**config.mk**
```make
export PLATFORM = ihp-sg13g2
export DESIGN_NAME = fxp_var_shifter_pipe
export DESIGN_NICKNAME = d
export VERILOG_FILES = /design/src/rtl/fxp_var_shifter_pipe_pkg.sv /design/src/rtl/fxp_shift_stage.sv /design/src/rtl/fxp_var_shifter_pipe.sv
export SDC_FILE = /design/constraint.sdc
export NUM_CORES = 1
export LEC_CHECK = 0
export BUFFER_PORTS_ARGS = -buffer_cell sg13g2_buf_2
export CAP_MARGIN = 30
export CORE_UTILIZATION = 65
export CTS_CLUSTER_SIZE = 4
export DETAILED_ROUTE_END_ITERATION = 10
export GPL_TIMING_DRIVEN = 0
export HOLD_SLACK_MARGIN = 0.02
export PLACE_DENSITY = 0.9
export SETUP_SLACK_MARGIN = 0.15
export SLEW_MARGIN = 5
export SYNTH_ARGS = -nofsm -noshare
export SYNTH_HDL_FRONTEND = slang
export SYNTH_SLANG_ARGS = --single-unit
```
**constraint.sdc**
```tcl
create_clock -name clk -period 8.4 [get_ports clk]
set_input_delay 2.1 -clock clk [delete_from_list [all_inputs] [get_ports clk]]
set_output_delay 2.1 -clock clk [all_outputs]
set_load 0.05 [all_outputs]
```
**src/rtl/fxp_var_shifter_pipe_pkg.sv**
```systemverilog
// Shared types and defaults for the pipelined signed fixed-point barrel shifter.
// Holds the shift-direction encoding and the control word that travels with each beat.
package fxp_var_shifter_pipe_pkg;

    localparam int FXP_WIDTH_DEF = 64;
    localparam int FXP_SHW_DEF   = 8;
    localparam int FXP_TAGW_DEF  = 4;

    typedef enum logic {
        SH_LEFT  = 1'b0,
        SH_RIGHT = 1'b1
    } shift_dir_e;

    // oor: |shift| >= WIDTH, handled by the bypass in the final stage.
    // xsign/xnz describe the original operand; ovf/guard accumulate across mux levels.
    typedef struct packed {
        shift_dir_e dir;
        logic       oor;
        logic       xsign;
        logic       xnz;
        logic       ovf;
        logic       guard;
    } shift_ctl_t;

endpackage

```
**src/rtl/fxp_shift_stage.sv**
```systemverilog
// One barrel-shifter mux level: shifts by 2^K when enabled, in the direction carried in ctl.
// Left shifts accumulate overflow; right shifts record the most recent bit shifted out.
module fxp_shift_stage
    import fxp_var_shifter_pipe_pkg::*;
#(
    parameter int WIDTH = 64,
    parameter int K     = 0
) (
    input  logic             shift_en_i,
    input  logic [WIDTH-1:0] data_i,
    input  shift_ctl_t       ctl_i,
    output logic [WIDTH-1:0] data_o,
    output shift_ctl_t       ctl_o
);

    localparam int S = 1 << K;

    always_comb begin
        data_o = data_i;
        ctl_o  = ctl_i;
        if (shift_en_i) begin
            if (ctl_i.dir == SH_LEFT) begin
                data_o = data_i << S;
                // Bits leaving the word plus the new MSB must all be copies of the sign.
                if (data_i[WIDTH-1 -: S+1] != {(S+1){ctl_i.xsign}}) begin
                    ctl_o.ovf = 1'b1;
                end
            end else begin
                data_o      = $signed(data_i) >>> S;
                ctl_o.guard = data_i[S-1];
            end
        end
    end

endmodule

```
**src/rtl/fxp_var_shifter_pipe.sv**
```systemverilog
// Pipelined signed barrel shifter: out = in * 2^shift with optional rounding and saturation.
// Valid/ready streaming; a register follows mux level k when PIPE_MASK[k] is set.
module fxp_var_shifter_pipe
    import fxp_var_shifter_pipe_pkg::*;
#(
    parameter int          WIDTH     = FXP_WIDTH_DEF,
    parameter int          SHW       = FXP_SHW_DEF,
    parameter int          TAGW      = FXP_TAGW_DEF,
    parameter logic [31:0] PIPE_MASK = 32'd0,
    parameter bit          RND_EN    = 1'b0,
    parameter bit          SAT_EN    = 1'b1
) (
    input  logic             clk,
    input  logic             rstn,
    input  logic             in_valid,
    output logic             in_ready,
    input  logic [WIDTH-1:0] in_data,
    input  logic [SHW-1:0]   in_shift,
    input  logic [TAGW-1:0]  in_tag,
    output logic             out_valid,
    input  logic             out_ready,
    output logic [WIDTH-1:0] out_data,
    output logic             out_ovf,
    output logic [TAGW-1:0]  out_tag
);

    localparam int LVL = $clog2(WIDTH);
    localparam logic [WIDTH-1:0] SMAX = {1'b0, {(WIDTH-1){1'b1}}};
    localparam logic [WIDTH-1:0] SMIN = {1'b1, {(WIDTH-1){1'b0}}};

    // Valid/ready: a beat moves across a boundary when valid & ready are both high on a clock
    // edge; a register loads whenever it is empty or its own beat leaves in the same cycle.
    logic             lv_valid [0:LVL];
    logic             lv_ready [0:LVL];
    logic [WIDTH-1:0] lv_data  [0:LVL];
    shift_ctl_t       lv_ctl   [0:LVL];
    logic [TAGW-1:0]  lv_tag   [0:LVL];
    logic [LVL-1:0]   lv_n     [0:LVL-1];

    // Magnitude at SHW+1 bits so that the most negative shift is represented exactly.
    logic [SHW:0] sh_ext;
    logic [SHW:0] n_full;

    always_comb begin
        sh_ext = {in_shift[SHW-1], in_shift};
        n_full = sh_ext[SHW] ? ((~sh_ext) + (SHW+1)'(1)) : sh_ext;
    end

    always_comb begin
        lv_ctl[0]       = '0;
        lv_ctl[0].dir   = in_shift[SHW-1] ? SH_RIGHT : SH_LEFT;
        lv_ctl[0].oor   = (32'(n_full) >= 32'(WIDTH));
        lv_ctl[0].xsign = in_data[WIDTH-1];
        lv_ctl[0].xnz   = |in_data;
    end

    assign lv_valid[0] = in_valid;
    assign lv_data[0]  = in_data;
    assign lv_tag[0]   = in_tag;
    assign lv_n[0]     = n_full[LVL-1:0];
    assign in_ready    = lv_ready[0];

    for (genvar k = 0; k < LVL; k++) begin : g_lvl
        logic [WIDTH-1:0] st_data;
        shift_ctl_t       st_ctl;

        fxp_shift_stage #(
            .WIDTH (WIDTH),
            .K     (k)
        ) u_stage (
            .shift_en_i (lv_n[k][k]),
            .data_i     (lv_data[k]),
            .ctl_i      (lv_ctl[k]),
            .data_o     (st_data),
            .ctl_o      (st_ctl)
        );

        if (PIPE_MASK[k]) begin : g_reg
            logic             vld_q;
            logic [WIDTH-1:0] data_q;
            shift_ctl_t       ctl_q;
            logic [TAGW-1:0]  tag_q;

            always_ff @(posedge clk or negedge rstn) begin
                if (!rstn) begin
                    vld_q  <= 1'b0;
                    data_q <= '0;
                    ctl_q  <= '0;
                    tag_q  <= '0;
                end else if (lv_ready[k]) begin
                    vld_q <= lv_valid[k];
                    if (lv_valid[k]) begin
                        data_q <= st_data;
                        ctl_q  <= st_ctl;
                        tag_q  <= lv_tag[k];
                    end
                end
            end

            assign lv_ready[k]   = ~vld_q | lv_ready[k+1];
            assign lv_valid[k+1] = vld_q;
            assign lv_data[k+1]  = data_q;
            assign lv_ctl[k+1]   = ctl_q;
            assign lv_tag[k+1]   = tag_q;
        end else begin : g_comb
            assign lv_ready[k]   = lv_ready[k+1];
            assign lv_valid[k+1] = lv_valid[k];
            assign lv_data[k+1]  = st_data;
            assign lv_ctl[k+1]   = st_ctl;
            assign lv_tag[k+1]   = lv_tag[k];
        end

        // Only later levels need the shift amount.
        if (k < LVL-1) begin : g_n
            if (PIPE_MASK[k]) begin : g_nreg
                logic [LVL-1:0] n_q;
                always_ff @(posedge clk or negedge rstn) begin
                    if (!rstn) begin
                        n_q <= '0;
                    end else if (lv_ready[k] && lv_valid[k]) begin
                        n_q <= lv_n[k];
                    end
                end
                assign lv_n[k+1] = n_q;
            end else begin : g_npass
                assign lv_n[k+1] = lv_n[k];
            end
        end
    end

    // Final stage: out-of-range bypass, rounding and saturation.
    shift_ctl_t       fin_ctl;
    logic [WIDTH-1:0] fin_raw;
    logic [WIDTH-1:0] out_data_d;
    logic             out_ovf_d;

    assign fin_ctl = lv_ctl[LVL];
    assign fin_raw = lv_data[LVL];

    always_comb begin
        out_data_d = fin_raw;
        out_ovf_d  = 1'b0;
        if (fin_ctl.oor) begin
            if (fin_ctl.dir == SH_LEFT) begin
                out_ovf_d  = fin_ctl.xnz;
                out_data_d = (fin_ctl.xnz && SAT_EN) ? (fin_ctl.xsign ? SMIN : SMAX) : '0;
            end else begin
                out_data_d = RND_EN ? '0 : {WIDTH{fin_ctl.xsign}};
            end
        end else if (fin_ctl.dir == SH_LEFT) begin
            out_ovf_d = fin_ctl.ovf;
            if (fin_ctl.ovf && SAT_EN) begin
                out_data_d = fin_ctl.xsign ? SMIN : SMAX;
            end
        end else if (RND_EN) begin
            out_data_d = fin_raw + WIDTH'(fin_ctl.guard);
        end
    end

    logic             out_valid_q;
    logic [WIDTH-1:0] out_data_q;
    logic             out_ovf_q;
    logic [TAGW-1:0]  out_tag_q;
    logic             out_load;

    assign out_load      = ~out_valid_q | out_ready;
    assign lv_ready[LVL] = out_load;

    always_ff @(posedge clk or negedge rstn) begin
        if (!rstn) begin
            out_valid_q <= 1'b0;
            out_data_q  <= '0;
            out_ovf_q   <= 1'b0;
            out_tag_q   <= '0;
        end else if (out_load) begin
            out_valid_q <= lv_valid[LVL];
            if (lv_valid[LVL]) begin
                out_data_q <= out_data_d;
                out_ovf_q  <= out_ovf_d;
                out_tag_q  <= lv_tag[LVL];
            end
        end
    end

    assign out_valid = out_valid_q;
    assign out_data  = out_data_q;
    assign out_ovf   = out_ovf_q;
    assign out_tag   = out_tag_q;

endmodule
```
==> metrics.csv, run 1 <==
stage;metric;value;unit
outcome;outcome;complete, but fails checks;
outcome;failed_checks;DRC, fanout limit;
yosys;yosys_warnings;1;
yosys;yosys-top-cells-area;dfrbpq_1, o21ai_1, a221oi_1;
placement;gp_congestion;0.802;
floorplan;placementRows;54;
sta;worst_slack;0.812;ns
sta;fin_tns_setup;0;ns
grt;grt_usage;27.6;%
critical_path;path_class;input pin to register;
route;routed_wl;130000;um
yosys;yosysMostFrequentCell;o21ai_1;
critical_path;start_kind;input pin;
sta;clock.fmax;132;MHz
yosys;synth_top_area_share;12.2;%
floorplan;io_pins;151;
cts;clock_sinks;70;
final_layout;nets;2926;
power_and_ir_drop;power.leakage;0.896;uW
route;drt_iter0_markers;6375;
route;wire_per_inst;45.4;um
yosys;yosysTopAreaCell;dfrbpq_1;
worst_hold_path;min-delay-path-class;register to register;
cts;cts_resized;0;
final_layout;diodes;0;
route;via_per_inst;9.00;
job;drv_cap;0;
placement;dp_slack;0.791;ns
sta;drv_slew;0;
cts;cts_root_buf;buf_8;
yosys;seq_area_frac_synth;12.2;%
cts;cts_made_buffers;17;
grt;grt_pass1_vias;22776;
sta;hold_viol;0;
critical_path;worst_r2r_endpoint;out_data[38]$_DFFE_PN0P_;
yosys;synth_ff_type;dfrbpq_1;
yosys;syn_area;0.0282;mm2
grt;antenna_found_initial;0;
final_layout;final_util;74.0;%
critical_path;cp.arrival;7.73;ns
grt;grt_max_degree;17;
cts;cts_tree;built;
floorplan;die-area;0.0592;mm2
cts;cts_hold_buf;0;
final_layout;fillers;2110;
floorplan;start_util;66.5;%
yosys;ys_ff_latch;70;
cts;clockBufferDepth;2;
sta;drv_fanout;1;
cts;clk_latency;0.30;ns
route;drt-pass1-iter-count;11;
floorplan;die_w;243;um
final_layout;drive_above_1_share;11.6;%
critical_path;r2r-start;out_valid$_DFFE_PN0P_;
final_layout;syn_to_final_growth;11.3;%
floorplan;core_area;0.0424;mm2
yosys;synthCells;2519;
critical_path;required;8.54;ns
placement;numPortBuffers;83;
final_layout;multi_input_area;0.0199;mm2
sta;setup_viol;0;
critical_path;cpMostUsedCell;buf_1;
grt;gr-total-overflow;0;
sta;worst_clock_skew;0.0202;ns
worst_hold_path;hold_path_depth;2;
grt;grt_pass1_wl;180000;um
critical_path;r2r_setup_slack;6.44;ns
critical_path;path_max_fanout;8;
route;antenna_left;0;
sta;fin_crit;7.59;ns
power_and_ir_drop;peakVddDrop;9.05;mV
cts;cts_setup_buffers;0;
critical_path;worst-r2r-cell-count;12;
sta;slew_headroom;76.3;%
cts;htree_num_levels;4;
cts;clk_pin_slew;0.03;ns
yosys;syn_area_per_cell;11.2;um2
route;num_vias;25676;
critical_path;cp_slowest_stage_delay;0.46;ns
floorplan;taps;0;
final_layout;register_area;0.00343;mm2
sta;finalCritPeriodShare;90.3;%
critical_path;startpoint;in_shift[0];
sta;rsz0062_at_grt;false;
yosys;yosys-top-cells-count;o21ai_1, buf_1, nand2_1, a21oi_1, nor2_1;
placement;dp_hpwl;107000;um
critical_path;cp_slowest_cell;nor4_1;
floorplan;die_h;243;um
power_and_ir_drop;pwr_density_cell;64.8;mW/mm2
route;drc;106;
yosys;syn_nets;2599;
critical_path;crit_end;out_data[13]$_DFFE_PN0P_;
yosys;synthDistinctLibCells;38;
sta;worst_pin_slew;0.595;ns
critical_path;critical_path.endpoint_type;register;
## cells by family after synthesis
logic type                share of synthesized area [%]
and+or+nand+nor                                    31.9
AOI/OAI and AO/OA                                  34.6
xor gates and xnor gates                          0.515
DFF                                                12.2
buffers and inverters                              17.3
muxes                                              3.53
## cell usage in the layout, fill, tap and decap left out, types with 5 or more instances in the layout
| cell | count |
|---|---|
| xnor2_1 | 9 |
| nand2b_1 | 69 |
| inv_1 | 43 |
| and4_1 | 21 |
| mux2_1 | 38 |
| buf_8 | 37 |
| or2_1 | 33 |
| nor3_1 | 54 |
| nor2b_1 | 99 |
| a21o_1 | 50 |
| and2_1 | 71 |
| nor4_1 | 39 |
| o21ai_1 | 337 |
| nand2_2 | 10 |
| buf_2 | 180 |
| buf_1 | 438 |
| nand3b_1 | 9 |
| mux4_1 | 8 |
| a22oi_1 | 187 |
| or4_1 | 8 |
| nand3_1 | 120 |
| or3_1 | 9 |
| nor4_2 | 6 |
| a21oi_1 | 205 |
| dfrbpq_1 | 70 |
| nor2_1 | 194 |
| nand4_1 | 38 |
| buf_16 | 28 |
| nand2_1 | 211 |
| a221oi_1 | 148 |
| and3_1 | 13 |
| buf_4 | 59 |
| nor3_2 | 5 |
## critical path, delay by kind of cell
| family | cells | cell delay, ns |
|---|---|---|
| buf+inv | 18 | 3.41 |
| simple gates | 6 | 1.19 |
| compound gates | 4 | 0.68 |
| mux | 1 | 0.27 |
## sequential cells by signal, summed over array words and instances (netlist names)
name,count
out_ovf,1
out_valid,1
out_tag,4
out_data,64
## metrics by stage
step           cells  instance area (um2)  hold slack, ns  power, uW
2_1_floorplan   2519                28200           0.409       1210
3_3_place_gp    2602                29000           0.275       1490
3_5_place_dp    2826                30600           0.277       1550
4_1_cts         2853                31400           0.287       1970
5_1_grt         2854                31400           0.309       2070
6_report        2854                31400           0.285       2030
## final cells by class
cell class	count	area share, %
Inverter	35	0.641
Clock buffer	17	2.39
Clock inverter	10	0.173
Sequential cell	70	10.9
Multi-Input combinational cell	1997	63.4
Buffer	417	14.9
Timing Repair Buffer	308	7.60
## layer usage
layer / vias to the layer above / wire length, um / global-route usage [%]
Metal3: 3592 / 45600 / 38.2
Metal4: 1473 / 36800 / 19.9
Metal5: - / 9230 / 1.82
Metal1: 9821 / - / -
Metal2: 10790 / 37900 / 54.0
## worst min path at each step
stage,endpoint,start,slack [ns]
floorplan,out_data[63]$_DFFE_PN0P_,out_data[63]$_DFFE_PN0P_,0.41
global placement,out_data[63]$_DFFE_PN0P_,out_data[63]$_DFFE_PN0P_,0.28
detailed placement,out_data[63]$_DFFE_PN0P_,out_data[63]$_DFFE_PN0P_,0.28
CTS,out_data[63]$_DFFE_PN0P_,out_data[63]$_DFFE_PN0P_,0.29
global route,out_data[63]$_DFFE_PN0P_,out_data[63]$_DFFE_PN0P_,0.31
finish,out_data[63]$_DFFE_PN0P_,out_data[63]$_DFFE_PN0P_,0.28
## where the power goes
group / switching (uW) / internal [uW]
Combinational: 736 / 337
Clock: 118 / 289
Sequential: 23.4 / 530
Total: 878 / 1160
Power figures use the tool's default switching activity.
==> run 2: changes to the inputs <==
- CELL_PAD_IN_SITES_DETAIL_PLACEMENT: not set -> 1
- CELL_PAD_IN_SITES_GLOBAL_PLACEMENT: not set -> 1
- CORE_UTILIZATION: 65 -> 52
- PLACE_DENSITY: 0.9 -> not set
- PLACE_DENSITY_LB_ADDON: not set -> 0.12
==> run 2 against run 1 <==
Net effect: the flow now finishes without violations; clock skew decreased by 0.016 ns; wire length increased by 16%; clock power increased by 3%; global-route usage decreased by 1.2 points; highest routed layer unchanged; via count decreased by 2.2%; setup slack got worse by 0.36 ns; design area about the same; first-iteration DRC count decreased by 37%; non-clock buffer count unchanged; total power increased by 3.0%.
==> metrics.csv, run 2 (synthesized netlist as in run 1, its figures left out) <==
stage;metric;value;unit;change
final_layout;final_cell_mix;buf_1, o21ai_1, nand2_1, a21oi_1, nor2_1;;
grt;gr-total-overflow;0;;unchanged
placement;dp_hpwl;125000;um;+17%
floorplan;taps;0;;unchanged
sta;fin_crit;7.95;ns;+0.362 ns
grt;grtUsagemetal3;35.8;%;-2.5 points
final_layout;diodes;0;;unchanged
grt;grt_max_degree;11;;-6
critical_path;required;8.52;ns;-0.02 ns
final_layout;fillers;4290;;+100%
floorplan;die-area;0.0718;mm2;+21%
critical_path;crit_buf_inv;18;;unchanged
sta;worst_clock_skew;0.00417;ns;-0.0160 ns
grt;antenna_found_initial;0;;unchanged
route;wire_per_inst;52.5;um;+16%
grt;top_usage_layer;Metal2;;
critical_path;critical_path.endpoint_type;register;;
cts;cts_hold_buf;0;;unchanged
power_and_ir_drop;power.leakage;1.23;uW;+37%
final_layout;multi_input_area;0.0199;mm2;unchanged
final_layout;fin_cells;2858;;+0.14%
critical_path;path_max_fanout;8;;unchanged
cts;clk_latency;0.28;ns;-0.02 ns
sta;fin_tns_setup;0;ns;unchanged
placement;place_area;0.0306;mm2;unchanged
final_layout;drive_above_1_share;11.9;%;+0.26 points
grt;grt_use_metal4;17.0;%;-2.9 points
route;drc;0;;-100%
cts;cts_tree;built;;
critical_path;cp.arrival;8.07;ns;+0.34 ns
route;num_vias;25112;;-2.2%
floorplan;io_pins;151;;unchanged
sta;worst_pin_slew;0.642;ns;+0.0469 ns
cts;cts_resized;0;;unchanged
cts;cts_root_buf;buf_8;;
cts;clock_sinks;70;;unchanged
critical_path;path_class;input pin to register;;
sta;setup_viol;0;;unchanged
critical_path;cp_slowest_cell;nor4_1;;
sta;clock.fmax;126;MHz;-4.6%
grt;metal2_usage;56.2;%;+2.2 points
final_layout;register_area;0.00343;mm2;unchanged
critical_path;cpMostUsedCell;buf_1;;
final_layout;largest_reg_flops;64;;unchanged
job;drv_cap;0;;unchanged
sta;drv_fanout;0;;-1
cts;cts_made_buffers;25;;+8
outcome;outcome;complete, no violations;;
sta;rsz0062_at_grt;false;;
power_and_ir_drop;p_total;2090;uW;+3.0%
final_layout;final_common_cell;buf_1;;
cts;clk_pin_slew;0.03;ns;about the same
route;drt-pass1-iter-count;6;;-5
floorplan;core_area;0.0536;mm2;+26%
floorplan;die_h;268;um;+10%
cts;clockBufferDepth;3;;+1
grt;grt_pass1_vias;23428;;+2.9%
sta;finalCritPeriodShare;94.6;%;+4.3 points
sta;slew_headroom;74.4;%;-1.9 points
placement;placed_cells;2826;;unchanged
final_layout;final_area;0.0314;mm2;about the same
route;via_per_inst;8.79;;-2.3%
route;drt_iter0_markers;4031;;-37%
worst_hold_path;min-delay-path-class;register to register;;
floorplan;start_util;52.7;%;-14 points
grt;grt_pass1_wl;207000;um;+15%
power_and_ir_drop;peakVddDrop;1.38;mV;-85%
floorplan;die_w;268;um;+10%
sta;hold_viol;0;;unchanged
floorplan;placementRows;61;;+13%
critical_path;crit_family;buffers and inverters;;
placement;gp_congestion;0.745;;-7.1%
route;antenna_left;0;;unchanged
critical_path;start_kind;input pin;;
route;routed_wl;150000;um;+16%
grt;grt_usage;26.4;%;-1.2 points
sta;fin_hold_ws;0.284;ns;-0.000782 ns
final_layout;nets;2934;;+0.27%
power_and_ir_drop;pwr_density_cell;66.7;mW/mm2;+3.0%
cts;htree_num_levels;4;;unchanged
critical_path;cp_slowest_stage_delay;0.55;ns;+0.09 ns
placement;numPortBuffers;83;;unchanged
sta;drv_slew;0;;unchanged
cts;cts_setup_buffers;0;;unchanged
final_layout;syn_to_final_growth;11.3;%;about the same
## run 2: cell types whose count changed in the layout (fill, tap and decap cells not counted)
cell | before | now
buf_16 | 28 | 20
buf_8 | 37 | 53
inv_1 | 43 | 39
## run 2: per-layer routing
layer,wire [um],vias to the layer above,share of wire [%]
Metal5,3960,-,2.6
Metal4,39000,601,26
Metal3,56200,3014,37
Metal2,50800,11654,34
Metal1,-,9843,-
## run 2: path summary, 6_finish.rpt
path / slack [ns] / to / start / depth (start not counted)
min in group asynchronous: 2.19 / out_data[58]$_DFFE_PN0P_ / rstn / 2
setup / recovery: 0.45 / out_data[55]$_DFFE_PN0P_ / in_shift[0] / 29
max in group asynchronous: 5.67 / out_data[19]$_DFFE_PN0P_ / rstn / 4
hold / removal: 0.28 / out_data[63]$_DFFE_PN0P_ / out_data[63]$_DFFE_PN0P_ / 2
setup reg to reg: 6.32 / out_data[38]$_DFFE_PN0P_ / out_valid$_DFFE_PN0P_ / 12
hold reg to reg: 0.28 / out_data[63]$_DFFE_PN0P_ / out_data[63]$_DFFE_PN0P_ / 2
## run 2: where the power goes
part	internal [uW]	switching (uW)	total, uW
sequential	531	26.7	557
clock	288	133	422
combinational	337	778	1110
## run 2: layout make-up
class / count / area share [%]
repair buffers: 308 / 7.60
plain buffers: 417 / 14.9
clock buffers: 25 / 2.43
clock inverters: 6 / 0.104
inverters: 35 / 0.642
multi-input cells: 1997 / 63.4
flip-flops and latches: 70 / 10.9
## run 2: per-stage QoR
| step | setup slack, ns | utilization [%] |
|---|---|---|
| after floorplan | 3.92 | - |
| after global placement | 3.05 | 54.1 |
| after detailed placement | 0.515 | 57.1 |
| after CTS | 0.691 | 58.6 |
| after global routing | 0.347 | 58.6 |
| final | 0.451 | 58.6 |
## run 2: worst register-to-register path: cells and delay by family (launching register included)
| kind | cells | stage delay [ns] |
|---|---|---|
| AO/OA/AOI/OAI | 3 | 0.61 |
| buffers and inverters | 6 | 0.76 |
| flip-flops | 1 | 0.17 |
| AND/OR/NAND/NOR | 3 | 0.38 |
==> run 3: changes to the inputs <==
- BUFFER_PORTS_ARGS: -buffer_cell sg13g2_buf_2 -> not set
- CORE_UTILIZATION: 52 -> 55
- DONT_BUFFER_PORTS: not set -> 1
==> run 3 against run 2 <==
Net effect: critical path depth stayed put; non-clock buffer count down 95; final cell count down 3.3%; highest routed layer unchanged.
==> metrics.csv, run 3 (synthesized netlist as in run 1, its figures left out) <==
stage;metric;value;unit;change
floorplan;die_w;261;um;-2.4%
route;antenna_left;0;;unchanged
cts;htree_num_levels;4;;unchanged
power_and_ir_drop;pwr_density_cell;66.9;mW/mm2;+0.27%
cts;cts_resized;0;;unchanged
job;drv_cap;0;;unchanged
critical_path;cp.arrival;8.05;ns;-0.02 ns
final_layout;fin_cells;2763;;-3.3%
critical_path;critical_path.endpoint_type;register;;
power_and_ir_drop;power.leakage;1.09;uW;-11%
critical_path;cp_slowest_cell;nor4_1;;
sta;slew_headroom;68.8;%;-5.5 points
worst_hold_path;min-delay-path-class;register to register;;
grt;grt_max_degree;71;;+60
cts;cts_tree;built;;
grt;top_usage_layer;Metal2;;
power_and_ir_drop;peakVddDrop;2.85;mV;+110%
route;num_vias;24938;;-0.69%
grt;grt_usage;27.4;%;+0.94 points
route;dr_wl_metal4;39700;um;+1.8%
power_and_ir_drop;pwr-share-seq;33.2;%;+6.6 points
final_layout;final_common_cell;buf_1;;
placement;placed_cells;2731;;-3.4%
critical_path;crit_family;buffers and inverters;;
cts;clk_pin_slew;0.03;ns;about the same
grt;grt_pass1_wl;203000;um;-1.5%
cts;clk_latency;0.29;ns;about the same
final_layout;largest_reg_flops;64;;unchanged
placement;dp_hpwl;123000;um;-1.8%
sta;setup_viol;0;;unchanged
cts;cts_root_buf;buf_8;;
outcome;outcome;complete, no violations;;
sta;fin_crit;7.93;ns;-0.0174 ns
critical_path;cpMostUsedCell;buf_1;;
critical_path;r2r_setup_slack;5.93;ns;-0.39 ns
power_and_ir_drop;p_total;2040;uW;-2.4%
grt;grtUsagemetal3;37.8;%;+2.0 points
sta;worst_pin_slew;0.781;ns;+0.139 ns
sta;fin_tns_setup;0;ns;unchanged
final_layout;drive_above_1_share;9.30;%;-2.6 points
cts;cts_made_buffers;25;;unchanged
grt;antenna_found_initial;0;;unchanged
power_and_ir_drop;pwr-share-clk;20.8;%;+0.7 points
placement;gp_congestion;0.762;;+2.2%
floorplan;start_util;55.9;%;+3.3 points
critical_path;path_max_fanout;8;;unchanged
power_and_ir_drop;p_sw;924;uW;-1.4%
sta;rsz0062_at_grt;false;;
power_and_ir_drop;p_int;1120;uW;-3.2%
final_layout;final_cell_mix;buf_1, o21ai_1, nand2_1, a21oi_1, nor2_1;;
power_and_ir_drop;switching_share;45.2;%;+0.45 points
critical_path;path_class;input pin to register;;
grt;metal2_usage;57.2;%;+0.98 points
final_layout;nets;2839;;-3.2%
final_layout;syn_to_final_growth;8.30;%;
critical_path;start_kind;input pin;;
route;drt-pass1-iter-count;7;;+1
critical_path;cp_slowest_stage_delay;0.54;ns;about the same
cts;cts_setup_buffers;0;;unchanged
route;wire_per_inst;53.6;um;+2.2%
sta;hold_viol;0;;unchanged
grt;grt_use_metal4;17.8;%;+0.78 points
floorplan;core_area;0.0504;mm2;-5.9%
critical_path;required;8.51;ns;about the same
placement;dp_slack;0.539;ns;+0.0233 ns
placement;numPortBuffers;0;;-100%
sta;clock.fmax;126;MHz;+0.22%
sta;worst_clock_skew;0.00590;ns;+0.00173 ns
route;wl_metal3;55300;um;-1.5%
route;drt_iter0_markers;4514;;+12%
route;drt-metal2-wl;48500;um;-4.6%
sta;drv_slew;0;;unchanged
route;routed_wl;148000;um;-1.2%
cts;clockBufferDepth;3;;unchanged
final_layout;fillers;3994;;-6.9%
critical_path;crit_buf_inv;18;;unchanged
sta;finalCritPeriodShare;94.4;%;-0.21 points
floorplan;io_pins;151;;unchanged
floorplan;placementRows;59;;-3.3%
cts;clock_sinks;70;;unchanged
power_and_ir_drop;pwr-share-comb;46.1;%;-7.1 points
final_layout;diodes;0;;unchanged
grt;grt_pass1_vias;23107;;-1.4%
cts;cts_hold_buf;0;;unchanged
floorplan;die_h;261;um;-2.4%
floorplan;taps;0;;unchanged
route;drc;0;;unchanged
sta;drv_fanout;0;;unchanged
grt;gr-total-overflow;0;;unchanged
route;via_per_inst;9.03;;+2.7%
floorplan;die-area;0.0684;mm2;-4.8%
sta;worst_slack;0.468;ns;+0.0174 ns
## run 3: cell types whose count changed in the layout (fill, tap and decap cells not counted)
cell	before	now
buf_1	438	426
buf_2	180	97
## run 3: metrics by stage
step                      hold slack [ns]  area (um2)  util, %
after floorplan                     0.409       28200        -
after global placement              0.433       28200     55.9
after detailed placement            0.439       29700     59.0
after CTS                           0.468       30500     60.6
after global routing                0.474       30500     60.6
final                               0.465       30500     60.6
## run 3: worst register-to-register path, delay by kind of cell, from the launching register on
family / cells / stage delay (ns)
flops: 1 / 0.29
buf+inv: 6 / 0.91
compound gates: 3 / 0.60
simple gates: 3 / 0.50
## run 3: final cells by class
cell class | count | area [um2] | area share [%]
plain buffers | 417 | 4680 | 15.3
clock buffers | 25 | 764 | 2.50
clock inverters | 6 | 32.7 | 0.107
inverters | 35 | 201 | 0.659
multi-input cells | 1997 | 19900 | 65.1
flip-flops and latches | 70 | 3430 | 11.2
repair buffers | 213 | 1550 | 5.06
## run 3: power by group through the flow
stage	Combinational, uW	Sequential (uW)	Clock [uW]
finish	941	678	425
CTS	874	681	421
detailed placement	862	681	0
global placement	791	679	0
floorplan	541	664	0
global route	958	684	442
## run 3: routing by layer
metal / vias up / part of all wire, %
Metal3: 3207 / 37
Metal5: - / 3.1
Metal2: 11432 / 33
Metal4: 655 / 27
Metal1: 9644 / -
## run 3: path summary, 6_finish.rpt
kind,cells past startpoint,end,from
hold / removal,2,out_data[41]$_DFFE_PN0P_,out_data[41]$_DFFE_PN0P_
hold reg to reg,2,out_data[41]$_DFFE_PN0P_,out_data[41]$_DFFE_PN0P_
setup reg to reg,12,out_data[47]$_DFFE_PN0P_,out_valid$_DFFE_PN0P_
setup / recovery,29,out_data[12]$_DFFE_PN0P_,in_shift[0]
min in group asynchronous,0,out_data[29]$_DFFE_PN0P_,rstn
max in group asynchronous,0,out_data[0]$_DFFE_PN0P_,rstn
